**config.mk**
```make
export PLATFORM = ihp-sg13g2
export DESIGN_NAME = pdua_ctrl_unit
export DESIGN_NICKNAME = d
export VERILOG_FILES = /design/src/rtl/pdua_ctrl_pkg.sv /design/src/rtl/pdua_wait_counter.sv /design/src/rtl/pdua_ctrl_unit.sv
export SDC_FILE = /design/constraint.sdc
export NUM_CORES = 1
export LEC_CHECK = 0
export BUFFER_PORTS_ARGS = -buffer_cell sg13g2_buf_2
export CORE_AREA = 30 30 93 96
export CTS_CLUSTER_DIAMETER = 30
export DETAILED_ROUTE_END_ITERATION = 6
export DIE_AREA = 0 0 123 126
export PLACE_DENSITY_LB_ADDON = 0.12
export SLEW_MARGIN = 20
export SYNTH_ARGS = -nofsm -noshare
export SYNTH_HDL_FRONTEND = slang
export SYNTH_SLANG_ARGS = --single-unit
```
**constraint.sdc**
```tcl
create_clock -name clk -period 1.01 [get_ports clk]
set_clock_uncertainty 0.1 [all_clocks]
set_input_delay 0.0505 -clock clk [delete_from_list [all_inputs] [get_ports clk]]
set_output_delay 0.0505 -clock clk [all_outputs]
set_load 0.02 [all_outputs]
```
**src/rtl/pdua_ctrl_pkg.sv**
```systemverilog
// pdua_ctrl_pkg: shared states, opcodes, ALU codes, register addresses and opcode decode for the PDUA control unit
package pdua_ctrl_pkg;
  typedef enum logic [3:0] {INIT, F0, F1, F2, DEC, EXA, EXJ, EXI, S0, S1, S2, HALT} state_t;
  localparam logic [4:0] OP_NOP    = 5'b00000;
  localparam logic [4:0] OP_MOV_AT = 5'b00001;
  localparam logic [4:0] OP_MOV_TA = 5'b00010;
  localparam logic [4:0] OP_ADD    = 5'b00011;
  localparam logic [4:0] OP_AND    = 5'b00100;
  localparam logic [4:0] OP_NOT    = 5'b00101;
  localparam logic [4:0] OP_ST     = 5'b00110;
  localparam logic [4:0] OP_JZ     = 5'b00111;
  localparam logic [4:0] OP_JN     = 5'b01000;
  localparam logic [4:0] OP_HALT   = 5'b11111;
  localparam logic [2:0] SEL_PASS = 3'b000;
  localparam logic [2:0] SEL_AND  = 3'b001;
  localparam logic [2:0] SEL_OR   = 3'b010;
  localparam logic [2:0] SEL_NOT  = 3'b011;
  localparam logic [2:0] SEL_ADD  = 3'b100;
  localparam logic [2:0] SEL_INC  = 3'b110;
  localparam logic [2:0] R_PC   = 3'd0;
  localparam logic [2:0] R_DPTR = 3'd2;
  localparam logic [2:0] R_ACC  = 3'd3;
  localparam logic [2:0] R_TMP  = 3'd7;
  function automatic state_t dec_state(input logic [4:0] op);
    case (op)
      OP_NOP:                                      return F0;
      OP_MOV_AT, OP_MOV_TA, OP_ADD, OP_AND, OP_NOT: return EXA;
      OP_ST:                                       return S0;
      OP_JZ, OP_JN:                                return EXJ;
      OP_HALT:                                     return HALT;
      default:                                     return EXI;
    endcase
  endfunction
endpackage

```
**src/rtl/pdua_wait_counter.sv**
```systemverilog
// pdua_wait_counter: 4-bit loadable down-counter (load_i/val_i load, en_i decrement, zero_o at 0)
module pdua_wait_counter (
  input  logic       clk,
  input  logic       rst,
  input  logic       load_i,
  input  logic       en_i,
  input  logic [3:0] val_i,
  output logic       zero_o
);
  logic [3:0] cnt_q, cnt_d;
  assign zero_o = cnt_q == 4'd0;
  assign cnt_d = load_i ? val_i : (en_i && !zero_o) ? cnt_q - 4'd1 : cnt_q;
  always_ff @(posedge clk or posedge rst)
    if (rst) cnt_q <= 4'd0;
    else cnt_q <= cnt_d;
endmodule

```
**src/rtl/pdua_ctrl_unit.sv**
```systemverilog
// pdua_ctrl_unit: PDUA fetch/decode/execute FSM; in clk/rst/opcode/C,N,P,Z, out datapath controls plus halted/illegal
module pdua_ctrl_unit
  import pdua_ctrl_pkg::*;
#(
  parameter int ADDR_WIDTH   = 3,
  parameter int OPCODE_WIDTH = 5,
  parameter int WAIT_STATES  = 0
) (
  input  logic                    clk,
  input  logic                    rst,
  input  logic [OPCODE_WIDTH-1:0] opcode,
  input  logic                    C,
  input  logic                    N,
  input  logic                    P,
  input  logic                    Z,
  output logic                    wr_rdn,
  output logic                    enaf,
  output logic [2:0]              selop,
  output logic [1:0]              shamt,
  output logic                    bank_wr_en,
  output logic [ADDR_WIDTH-1:0]   BusB_addr,
  output logic [ADDR_WIDTH-1:0]   BusC_addr,
  output logic                    sclr,
  output logic                    ir_en,
  output logic                    mar_en,
  output logic                    mdr_en,
  output logic                    mdr_alu_n,
  output logic                    halted,
  output logic                    illegal
);
  localparam logic [ADDR_WIDTH-1:0] A_PC   = ADDR_WIDTH'(R_PC);
  localparam logic [ADDR_WIDTH-1:0] A_DPTR = ADDR_WIDTH'(R_DPTR);
  localparam logic [ADDR_WIDTH-1:0] A_ACC  = ADDR_WIDTH'(R_ACC);
  localparam logic [ADDR_WIDTH-1:0] A_TMP  = ADDR_WIDTH'(R_TMP);
  state_t     state_q, state_d;
  logic [4:0] op_q, op_d;
  logic       wz, op_fits, take, unused_flags;
  assign unused_flags = C ^ P;
  // opcodes wider than the ISA are legal only when their upper bits are zero
  assign op_fits = opcode == OPCODE_WIDTH'(opcode[4:0]);
  assign op_d = state_q == DEC ? opcode[4:0] : op_q;
  assign take = op_q == OP_JZ ? Z : N;
  assign shamt = 2'b00;
  pdua_wait_counter u_wait (
    .clk    (clk),
    .rst    (rst),
    .load_i (state_q == F0 || state_q == S1),
    .en_i   (state_q == F1 || state_q == S2),
    .val_i  (4'(WAIT_STATES)),
    .zero_o (wz)
  );
  always_ff @(posedge clk or posedge rst)
    if (rst) begin
      state_q <= INIT;
      op_q    <= 5'd0;
    end else begin
      state_q <= state_d;
      op_q    <= op_d;
    end
  always_comb begin
    state_d = state_q;
    case (state_q)
      INIT:          state_d = F0;
      F0:            state_d = F1;
      F1:            state_d = wz ? F2 : F1;
      F2:            state_d = DEC;
      DEC:           state_d = op_fits ? dec_state(opcode[4:0]) : EXI;
      EXA, EXJ, EXI: state_d = F0;
      S0:            state_d = S1;
      S1:            state_d = S2;
      S2:            state_d = wz ? F0 : S2;
      default:       state_d = state_q;
    endcase
  end
  always_comb begin
    wr_rdn     = 1'b0;
    enaf       = 1'b0;
    selop      = SEL_PASS;
    bank_wr_en = 1'b0;
    BusB_addr  = '0;
    BusC_addr  = '0;
    sclr       = 1'b0;
    ir_en      = 1'b0;
    mar_en     = 1'b0;
    mdr_en     = 1'b0;
    mdr_alu_n  = 1'b0;
    halted     = 1'b0;
    illegal    = 1'b0;
    case (state_q)
      INIT: sclr = 1'b1;
      F0: begin
        BusB_addr = A_PC;
        mar_en    = 1'b1;
      end
      F1: begin
        mdr_alu_n  = 1'b1;
        mdr_en     = wz;
        bank_wr_en = wz;
        selop      = wz ? SEL_INC : SEL_PASS;
        BusB_addr  = A_PC;
        BusC_addr  = A_PC;
      end
      F2: ir_en = 1'b1;
      EXA: begin
        BusB_addr  = op_q == OP_MOV_TA ? A_ACC : A_TMP;
        BusC_addr  = op_q == OP_MOV_TA ? A_TMP : A_ACC;
        selop      = op_q == OP_ADD ? SEL_ADD : op_q == OP_AND ? SEL_AND : op_q == OP_NOT ? SEL_NOT : SEL_PASS;
        enaf       = op_q == OP_ADD || op_q == OP_AND || op_q == OP_NOT;
        bank_wr_en = 1'b1;
      end
      EXJ: begin
        BusB_addr  = take ? A_DPTR : '0;
        BusC_addr  = A_PC;
        bank_wr_en = take;
      end
      EXI: illegal = 1'b1;
      S0: begin
        BusB_addr = A_DPTR;
        mar_en    = 1'b1;
      end
      S1: begin
        BusB_addr = A_ACC;
        mdr_en    = 1'b1;
      end
      S2: wr_rdn = 1'b1;
      HALT: halted = 1'b1;
      default: ;
    endcase
  end
endmodule

```
==> flow_summary.yaml, run 1 <==
run_status:
  status: "finished, violations left"
  violations: "setup timing"
sta:
  fin_crit_sh: 1.14
  holdWs_ns: 0.0123
  rsz0062_at_grt: "true"
  finalCriticalPeriod_ns: 1.15
  fmax_mhz: 867
  layout_setup_ws_ns: -0.144
  setup_viol: 19
  slew_headroom: 0.932
  tightest_slew_ns: 0.170
  drv_fanout: 0
  slew_viol_final: 0
  hold_viol: 0
power:
  ir_drop_mv: 4.28
  pwr-share-clk: 0.175
  p_int_uw: 779
  swShare: 0.160
  seqPwrFrac: 0.737
  leakage_nw: 107
  power_density_mw_per_mm2: 359
  p_switching_uw: 149
  combPwrFrac: 0.088
yosys:
  ys_seq_area_frac: 0.361
  syn_inst: 133
  ys_top_cells_by_area: "dfrbpq_1, mux2_1, nor2_1"
  post-synth-top-area-cell: "dfrbpq_1"
  netlist.area_leader.share: 0.361
  syn_area_per_cell_um2: 13.3
  netlist_area_mm2: 0.00177
  ys_types: 27
  ys_ff_latch: 13
  ys.warnings.count: 1
cts:
  clock_latency_ns: 0.17
  h-tree-depth: 1
  cts_tree: "done"
  cts-root-buf: "buf_2"
  clkTransAtPathRegs_ns: 0.07
  cts_buffer_depth: 2
  clkSinkCount: 13
  numCtsBuffers: 3
placed_design:
  dp_slack_ns: 0.0311
  dpl.cell_count: 177
  dpl.hpwl_um: 3390
  portBuffers: 27
  dpl-instance-area_mm2: 0.00212
  gp_congestion: 0.536
floorplan:
  nWellTaps: 0
  core_area_mm2: 0.00401
  die_w_um: 123
  ios: 32
  die-area_mm2: 0.0155
  rows: 17
  die-height_um: 126
  start_util: 0.440
critical_path:
  end_kind: "output port"
  critPathMaxStageDelay_ns: 0.20
  crit_slowest_cell: "dfrbpq_2"
  cp_max_fo: 2
  cp_cell_sequence: "nor4_2, buf_2, nand3_1, buf_1, o21ai_1, buf_2"
  crit_top_cell: "buf_2"
  critPathKind: "flop to output port"
  critPathRequiredTime_ns: 0.86
  cp.arrival_ns: 1.00
  crit_path_start_kind: "flop"
layout:
  finish.instance_area_mm2: 0.00259
  finish.utilization: 0.645
  fin_cells: 202
  antenna_cells_inserted: 0
  nets: 214
  drive_above_1_share: 0.381
  syn_to_final_growth_pct: 46.6
  mostFrequentLayoutCells: "buf_2, buf_1, inv_1, o21ai_1, a21oi_1"
  layout_commonest_cell: "buf_2"
min_path:
  hold_class: "input port to flop"
route:
  antenna_left: 0
  viasPerCell: 5.73
  drt_iter0_drc: 43
  drc: 0
  wl_per_cell_um: 23.9
  drt-pass1-iter-count: 4
  vias: 1157
  wl_um: 4830
global_route:
  grt_use_metal4: 0
  grt_util_metal2: 0.109
  grt_overflow: 0
  grt_max_degree: 9
  antenna_found_initial: 0
  metal3_usage: 0.0601
  top_usage_layer: "Metal2"
  grt_pass1_vias: 1103
  track_usage: 0.0407
  grt_pass1_wl_um: 7130
run:
  cap_violations: 0
final timing paths:
| kind | cells past startpoint | start | slack, ns | endpoint |
|---|---|---|---|---|
| worst min-delay path | 2 | opcode[4] | 0.01 | op_q[4]$_DFFE_PP0P_ |
| min in group asynchronous | 2 | rst | 0.08 | op_q[3]$_DFFE_PP0P_ |
| worst max register to register | 5 | state_q[2]$_DFFE_PP0P_ | -0.04 | op_q[3]$_DFFE_PP0P_ |
| worst max-delay path | 6 | u_wait.cnt_q[0]$_DFFE_PP0P_ | -0.14 | selop[2] |
| worst min register to register | 1 | op_q[4]$_DFFE_PP0P_ | 0.24 | op_q[4]$_DFFE_PP0P_ |
| max in group asynchronous | 3 | rst | 0.52 | state_q[1]$_DFFE_PP0P_ |
registers in the layout (all words and copies together), names as in the netlist:
name / flops
op_q: 5
state_q: 4
u_wait.cnt_q: 4
layer usage:
layer / share of wire / routed length (µm)
Metal5: 0 / 0
Metal4: 0.023 / 113
Metal3: 0.42 / 2030
Metal2: 0.56 / 2690
metrics by stage:
stage                     TNS, ns  power [mW]
after global placement          0       0.751
after floorplan                 0       0.726
final                       -1.39       0.928
after CTS                  -0.952       0.926
after global routing        -2.94       0.958
after detailed placement        0       0.753
cells in the mapped netlist (all sizes together):
master	instances
nor3	7
tielo	1
a22oi	5
buf	8
nand2b	3
nor2b	5
and2	5
nand3	6
or2	2
a21o	3
inv	12
nand4	5
o21ai	11
or3	1
mux2	7
dfrbpq	13
xnor2	1
a21oi	11
a221oi	1
nand2	11
nor2	14
nor4	1
power by group through the flow:
stage	clock [mW]	sequential, mW	combinational [mW]
2_1_floorplan	0	0.690	0.0353
3_3_place_gp	0	0.691	0.0598
3_5_place_dp	0	0.691	0.0615
4_1_cts	0.170	0.682	0.0736
5_1_grt	0.188	0.683	0.0879
6_report	0.163	0.684	0.0813
area by class of cell:
class	count	area [µm²]
clock buffers	3	27.2
tie cells	2	14.5
inverters	12	65.3
repair buffers	72	760
clock inverters	1	5.44
fillers	213	1420
flip-flops and latches	13	651
multi-input cells	99	1060
cell families (layout without fill, tap and decap cells):
kind of cell,after synthesis,after routing,synth area share
xor+xnor,1,1,0.00822
mux,7,7,0.0720
other cells,1,2,0.00411
simple gates,60,60,0.301
buf+inv,20,88,0.0802
flops,13,13,0.361
compound gates,31,31,0.174
critical path, delay by kind of cell (launching register included):
kind,cells,cell delay [ns]
AOI/OAI and AO/OA,1,0.04
buffers and inverters,3,0.34
DFF,1,0.20
and+or+nand+nor,2,0.25
repair_timing:
item | CTS | global route
pin swaps | 12 | 7
hold buffers | 3 | 0
hold endpoints to repair | 3 | 0
gates cloned | 0 | 0
gates resized for setup | 31 | 18
setup buffers | 11 | 7
setup endpoints to repair | 18 | 31
Power figures use the tool's default switching activity.
==> run 2, diff against run 1 <==
==> constraint.sdc (replaced) <==
create_clock -name clk -period 1.3 [get_ports clk]
set_clock_uncertainty 0.1 [all_clocks]
set_input_delay 0.26 -clock clk [delete_from_list [all_inputs] [get_ports clk]]
set_output_delay 0.26 -clock clk [all_outputs]
set_load 0.02 [all_outputs]
==> run 2 against run 1 <==
Compared with the run above: the flow still finishes with violations (setup timing); non-clock buffer count down 14; die area unchanged; core utilization down 6.7 points; register-to-register slack better by 0.20 ns; total power down 23%; critical path depth unchanged; clock power down 21%; sequential share of layout area up 2.9 points; clock-buffer cell count unchanged; combinational power down 37%.
==> flow_summary.yaml, run 2 (synthesis results as in run 1) <==
run_status:
  status: "finished, violations left"
  violations: "setup timing"
min_path:
  hold_class: "input port to flop"
route:
  wl_per_cell_um: 23.4
  viasPerCell: 5.81
  wl_um: 4390
  vias: 1092
  drc: 0
  drt_iter0_drc: 43
  drt-pass1-iter-count: 4
  antenna_left: 0
power:
  p_int_uw: 596
  pwr-share-clk: 0.182
  ir_drop_mv: 4.32
  power_density_mw_per_mm2: 307
  seqPwrFrac: 0.747
  combPwrFrac: 0.072
  power_uw: 711
  leakage_nw: 117
  swShare: 0.161
  p_switching_uw: 115
layout:
  layout_commonest_cell: "buf_2"
  fillers: 242
  nets: 200
  antenna_cells_inserted: 0
  multi_input_area_mm2: 0.00102
  largest_reg_flops: 5
  finish.instance_area_mm2: 0.00232
  largest-register: "op_q"
  seqCellArea_um2: 651
  drive_above_1_share: 0.330
  top_regs: "op_q x5, state_q x4, u_wait.cnt_q x4"
  syn_to_final_growth_pct: 31.2
  mostFrequentLayoutCells: "buf_2, buf_1, inv_1"
sta:
  slew_viol_final: 0
  fmax_mhz: 734
  hold_viol: 0
  setup_viol: 4
  layout_setup_ws_ns: -0.0621
  rsz0062_at_grt: "true"
  tightest_slew_ns: 0.228
  slew_headroom: 0.909
  fin_crit_sh: 1.05
  finalCriticalPeriod_ns: 1.36
  holdWs_ns: 0.198
  drv_fanout: 0
critical_path:
  end_kind: "output port"
  cp_max_fo: 3
  crit_path_start_kind: "flop"
  critPathKind: "flop to output port"
  cp.arrival_ns: 1.00
  critPathRequiredTime_ns: 0.94
cts:
  cts_tree: "done"
  clkTransAtPathRegs_ns: 0.08
  h-tree-depth: 1
  cts_buffer_depth: 2
  clkSinkCount: 13
  cts-root-buf: "buf_2"
  hold_buffers: 0
  numCtsBuffers: 3
  clock_latency_ns: 0.17
floorplan:
  die_w_um: 123
  ios: 32
  die-area_mm2: 0.0155
  die-height_um: 126
  rows: 17
  start_util: 0.440
  nWellTaps: 0
  core_area_mm2: 0.00401
global_route:
  grt_pass1_vias: 1072
  antenna_found_initial: 0
  track_usage: 0.0376
  grt_max_degree: 9
  grt_pass1_wl_um: 6620
  grt_overflow: 0
run:
  cap_violations: 0
placed_design:
  portBuffers: 27
  dpl.hpwl_um: 3430
  gp_congestion: 0.540
  dpl-instance-area_mm2: 0.00206
[run 2: cell count changes in the layout (fill, tap and decap cells not counted), sizes merged]
cell,before,now
dlygate4sd3,3,0
buf,72,61
[run 2: path summary, 6_finish.rpt]
check	start	to	slack, ns	cells after the start
worst max-delay path	u_wait.cnt_q[1]$_DFFE_PP0P_	selop[1]	-0.06	6
worst min-delay path	opcode[1]	op_q[1]$_DFFE_PP0P_	0.20	2
worst max register to register	u_wait.cnt_q[0]$_DFFE_PP0P_	u_wait.cnt_q[1]$_DFFE_PP0P_	0.16	5
worst min register to register	op_q[4]$_DFFE_PP0P_	op_q[4]$_DFFE_PP0P_	0.24	1
max in group asynchronous	rst	op_q[0]$_DFFE_PP0P_	0.58	3
min in group asynchronous	rst	u_wait.cnt_q[3]$_DFFE_PP0P_	0.31	2
[run 2: cell type report]
class / count / area share
tie: 2 / 0.00626
timing repair buffer: 58 / 0.229
inverter: 12 / 0.0290
multi-input combinational: 99 / 0.440
clock buffer: 3 / 0.0117
clock inverter: 1 / 0.00235
sequential: 13 / 0.281
[run 2: what timing repair did]
item	CTS	global route
setup endpoints to repair	11	14
gates cloned	0	0
setup buffers	14	1
pin swaps	8	1
gates resized for setup	15	12
[run 2: power groups by stage]
stage / Combinational, mW / Sequential, mW / Clock, mW
3_3_place_gp: 0.0454 / 0.537 / 0
2_1_floorplan: 0.0275 / 0.536 / 0
3_5_place_dp: 0.0467 / 0.538 / 0
6_report: 0.0510 / 0.531 / 0.129
5_1_grt: 0.0560 / 0.530 / 0.143
4_1_cts: 0.0505 / 0.530 / 0.133
[run 2: critical path, stage by stage (launching register included)]
cell and delay [ns]:
dfrbpq_2 0.21, nor4_2 0.14, buf_2 0.12, nand3_1 0.13, inv_1 0.06, a21o_1 0.09
buf_8 0.08
[run 2: metal layers]
layer   track usage  wire, µm
Metal3       0.0585      1990
Metal5            0         0
Metal4     0.000598       147
Metal2       0.0962      2260
[run 2: stage by stage]
| step | instances | setup TNS [ns] | utilization | worst slack, ns |
|---|---|---|---|---|
| 3_3_place_gp | 169 | 0 | 0.514 | 0.0937 |
| 5_1_grt | 188 | -0.714 | 0.578 | -0.142 |
| 3_5_place_dp | 169 | 0 | 0.514 | 0.0864 |
| 4_1_cts | 187 | -0.113 | 0.569 | -0.0450 |
| 6_report | 188 | -0.146 | 0.578 | -0.0621 |
| 2_1_floorplan | 134 | 0 | - | 0.0688 |
==> run 3, diff against run 2 <==
- PLACE_DENSITY: not set -> 0.71
- PLACE_DENSITY_LB_ADDON: 0.12 -> not set
==> run 3 against run 2 <==
Compared with the run above: the flow still finishes with violations (setup timing); cell count up 2.7%; routed wire length up 4.7%; non-clock buffer count up 5; flip-flop and latch count unchanged; register-to-register slack worse by 0.04 ns; combinational power up 5.7%; clock power up 4%; clock-buffer cell count unchanged; via count up 3.7%; setup slack worse by 0.0014 ns; core utilization up 4.0 points; first-iteration DRC count up 12%; critical path type unchanged; largest power group unchanged; highest routed layer unchanged.
==> flow_summary.yaml, run 3 (synthesis results as in run 1) <==
run_status:
  status: "finished, violations left"
  violations: "setup timing"
global_route:
  antenna_found_initial: 0
  grt_pass1_wl_um: 6750
  track_usage: 0.0381
  grt_overflow: 0
  grt_pass1_vias: 1037
  grt_max_degree: 9
placed_design:
  dpl-instance-area_mm2: 0.00207
  dpl.cell_count: 169
  gp_congestion: 0.513
  portBuffers: 27
  dpl.hpwl_um: 3490
critical_path:
  r2r_slack_ns: 0.12
  reg2reg_depth: 5
  regToRegEndpoint: "state_q[3]$_DFFE_PP0P_"
  timing.rr.start: "u_wait.cnt_q[0]$_DFFE_PP0P_"
  crit_slowest_cell: "dfrbpq_2"
  cp.arrival_ns: 1.00
  cp_max_fo: 2
  cp_top_family: "simple AND/OR/NAND/NOR gates"
  critPathMaxStageDelay_ns: 0.21
  crit_path_start_kind: "flop"
  crit_buf_inv: 3
  cp_cell_sequence: "nor4_2, nand3_1, buf_1, inv_1, a21o_1, buf_2"
  critPathKind: "flop to output port"
  end_kind: "output port"
  path_depth: 6
  critPathRequiredTime_ns: 0.94
layout:
  finish.instance_area_mm2: 0.00248
  largest_reg_flops: 5
  mostFrequentLayoutCells: "buf_2, buf_1"
  largest-register: "op_q"
  antenna_cells_inserted: 0
  fillers: 215
  drive_above_1_share: 0.352
  seqCellArea_um2: 655
  nets: 205
  layout_commonest_cell: "buf_2"
  top_regs: "op_q x5, state_q x4, u_wait.cnt_q x4"
  multi_input_area_mm2: 0.00103
  fin_cells: 193
  syn_to_final_growth_pct: 40.4
cts:
  numCtsBuffers: 3
  h-tree-depth: 1
  cts_tree: "done"
  clkTransAtPathRegs_ns: 0.08
  cts-root-buf: "buf_2"
  cts_buffer_depth: 2
  clkSinkCount: 13
  clock_latency_ns: 0.17
min_path:
  hold_class: "input port to flop"
  holdPathEnd: "op_q[2]$_DFFE_PP0P_"
  hold_depth: 2
  holdCritStartpoint: "opcode[2]"
power:
  ir_drop_mv: 1.47
  power_uw: 720
  leakage_nw: 114
  power_density_mw_per_mm2: 291
floorplan:
  die-height_um: 126
  ios: 32
  rows: 17
  die-area_mm2: 0.0155
  die_w_um: 123
  start_util: 0.440
  nWellTaps: 0
  core_area_mm2: 0.00401
sta:
  tightest_slew_ns: 0.248
  slew_viol_final: 0
  holdWs_ns: 0.191
  slew_headroom: 0.901
  setup_viol: 8
  fin_tns_setup_ns: -0.309
  fin_crit_sh: 1.05
  layout_setup_ws_ns: -0.0635
  finalCriticalPeriod_ns: 1.36
  drv_fanout: 0
  fmax_mhz: 733
  rsz0062_at_grt: "true"
  hold_viol: 0
route:
  antenna_left: 0
  vias: 1132
  drt_iter0_drc: 48
  drc: 0
  wl_um: 4600
  drt-pass1-iter-count: 4
  viasPerCell: 5.87
  wl_per_cell_um: 23.8
run:
  cap_violations: 0
run 3: what timing repair did:
item                                    4_1_cts  5_1_grt
endpoints found under the setup margin       11       16
pin swaps                                     7       10
hold buffers                                  0        0
gates resized for setup                      17       26
setup buffers                                14        6
run 3: how the worst max path moves through the flow:
| stage | startpoint | end | slack (ns) |
|---|---|---|---|
| after global placement | u_wait.cnt_q[1]$_DFFE_PP0P_ | selop[1] | 0.08 |
| after detailed placement | u_wait.cnt_q[1]$_DFFE_PP0P_ | selop[1] | 0.05 |
| final | u_wait.cnt_q[1]$_DFFE_PP0P_ | selop[1] | -0.06 |
| after global routing | u_wait.cnt_q[1]$_DFFE_PP0P_ | selop[2] | -0.13 |
| after CTS | u_wait.cnt_q[3]$_DFFE_PP0P_ | selop[2] | -0.03 |
| after floorplan | state_q[2]$_DFFE_PP0P_ | selop[1] | 0.07 |
run 3: layer usage:
metal   part of all wire  track usage  wire [µm]  vias to the layer above
Metal1                 -            -          -                      586
Metal2              0.60        0.110       2760                      512
Metal3              0.38       0.0502       1740                       34
Metal4             0.023            0        108                        0
Metal5                 0            0          0                        -
run 3: report_power, final:
group | switching [mW] | internal, mW
Clock | 0.0846 | 0.0489
Combinational | 0.0297 | 0.0242
Sequential | 0.00638 | 0.526
Total | 0.121 | 0.599
run 3: metrics by stage:
step | util | worst slack, ns
after floorplan | - | 0.0688
after global placement | 0.517 | 0.0784
after detailed placement | 0.517 | 0.0535
after CTS | 0.567 | -0.0332
after global routing | 0.618 | -0.128
final | 0.618 | -0.0635
run 3: final cells by class:
cell class                      count  share of cell area
Multi-Input combinational cell     99               0.417
Timing Repair Buffer               63               0.268
Sequential cell                    13               0.264
Inverter                           12              0.0322
Clock buffer                        3              0.0110
Tie cell                            2             0.00586
Clock inverter                      1             0.00220
run 3: worst reg2reg max path: stages (launching register included):
cell and delay, ns:
dfrbpq_1 0.20, buf_1 0.11, nor3_1 0.24, nand2_1 0.19, o21ai_1 0.14, a22oi_1 0.08
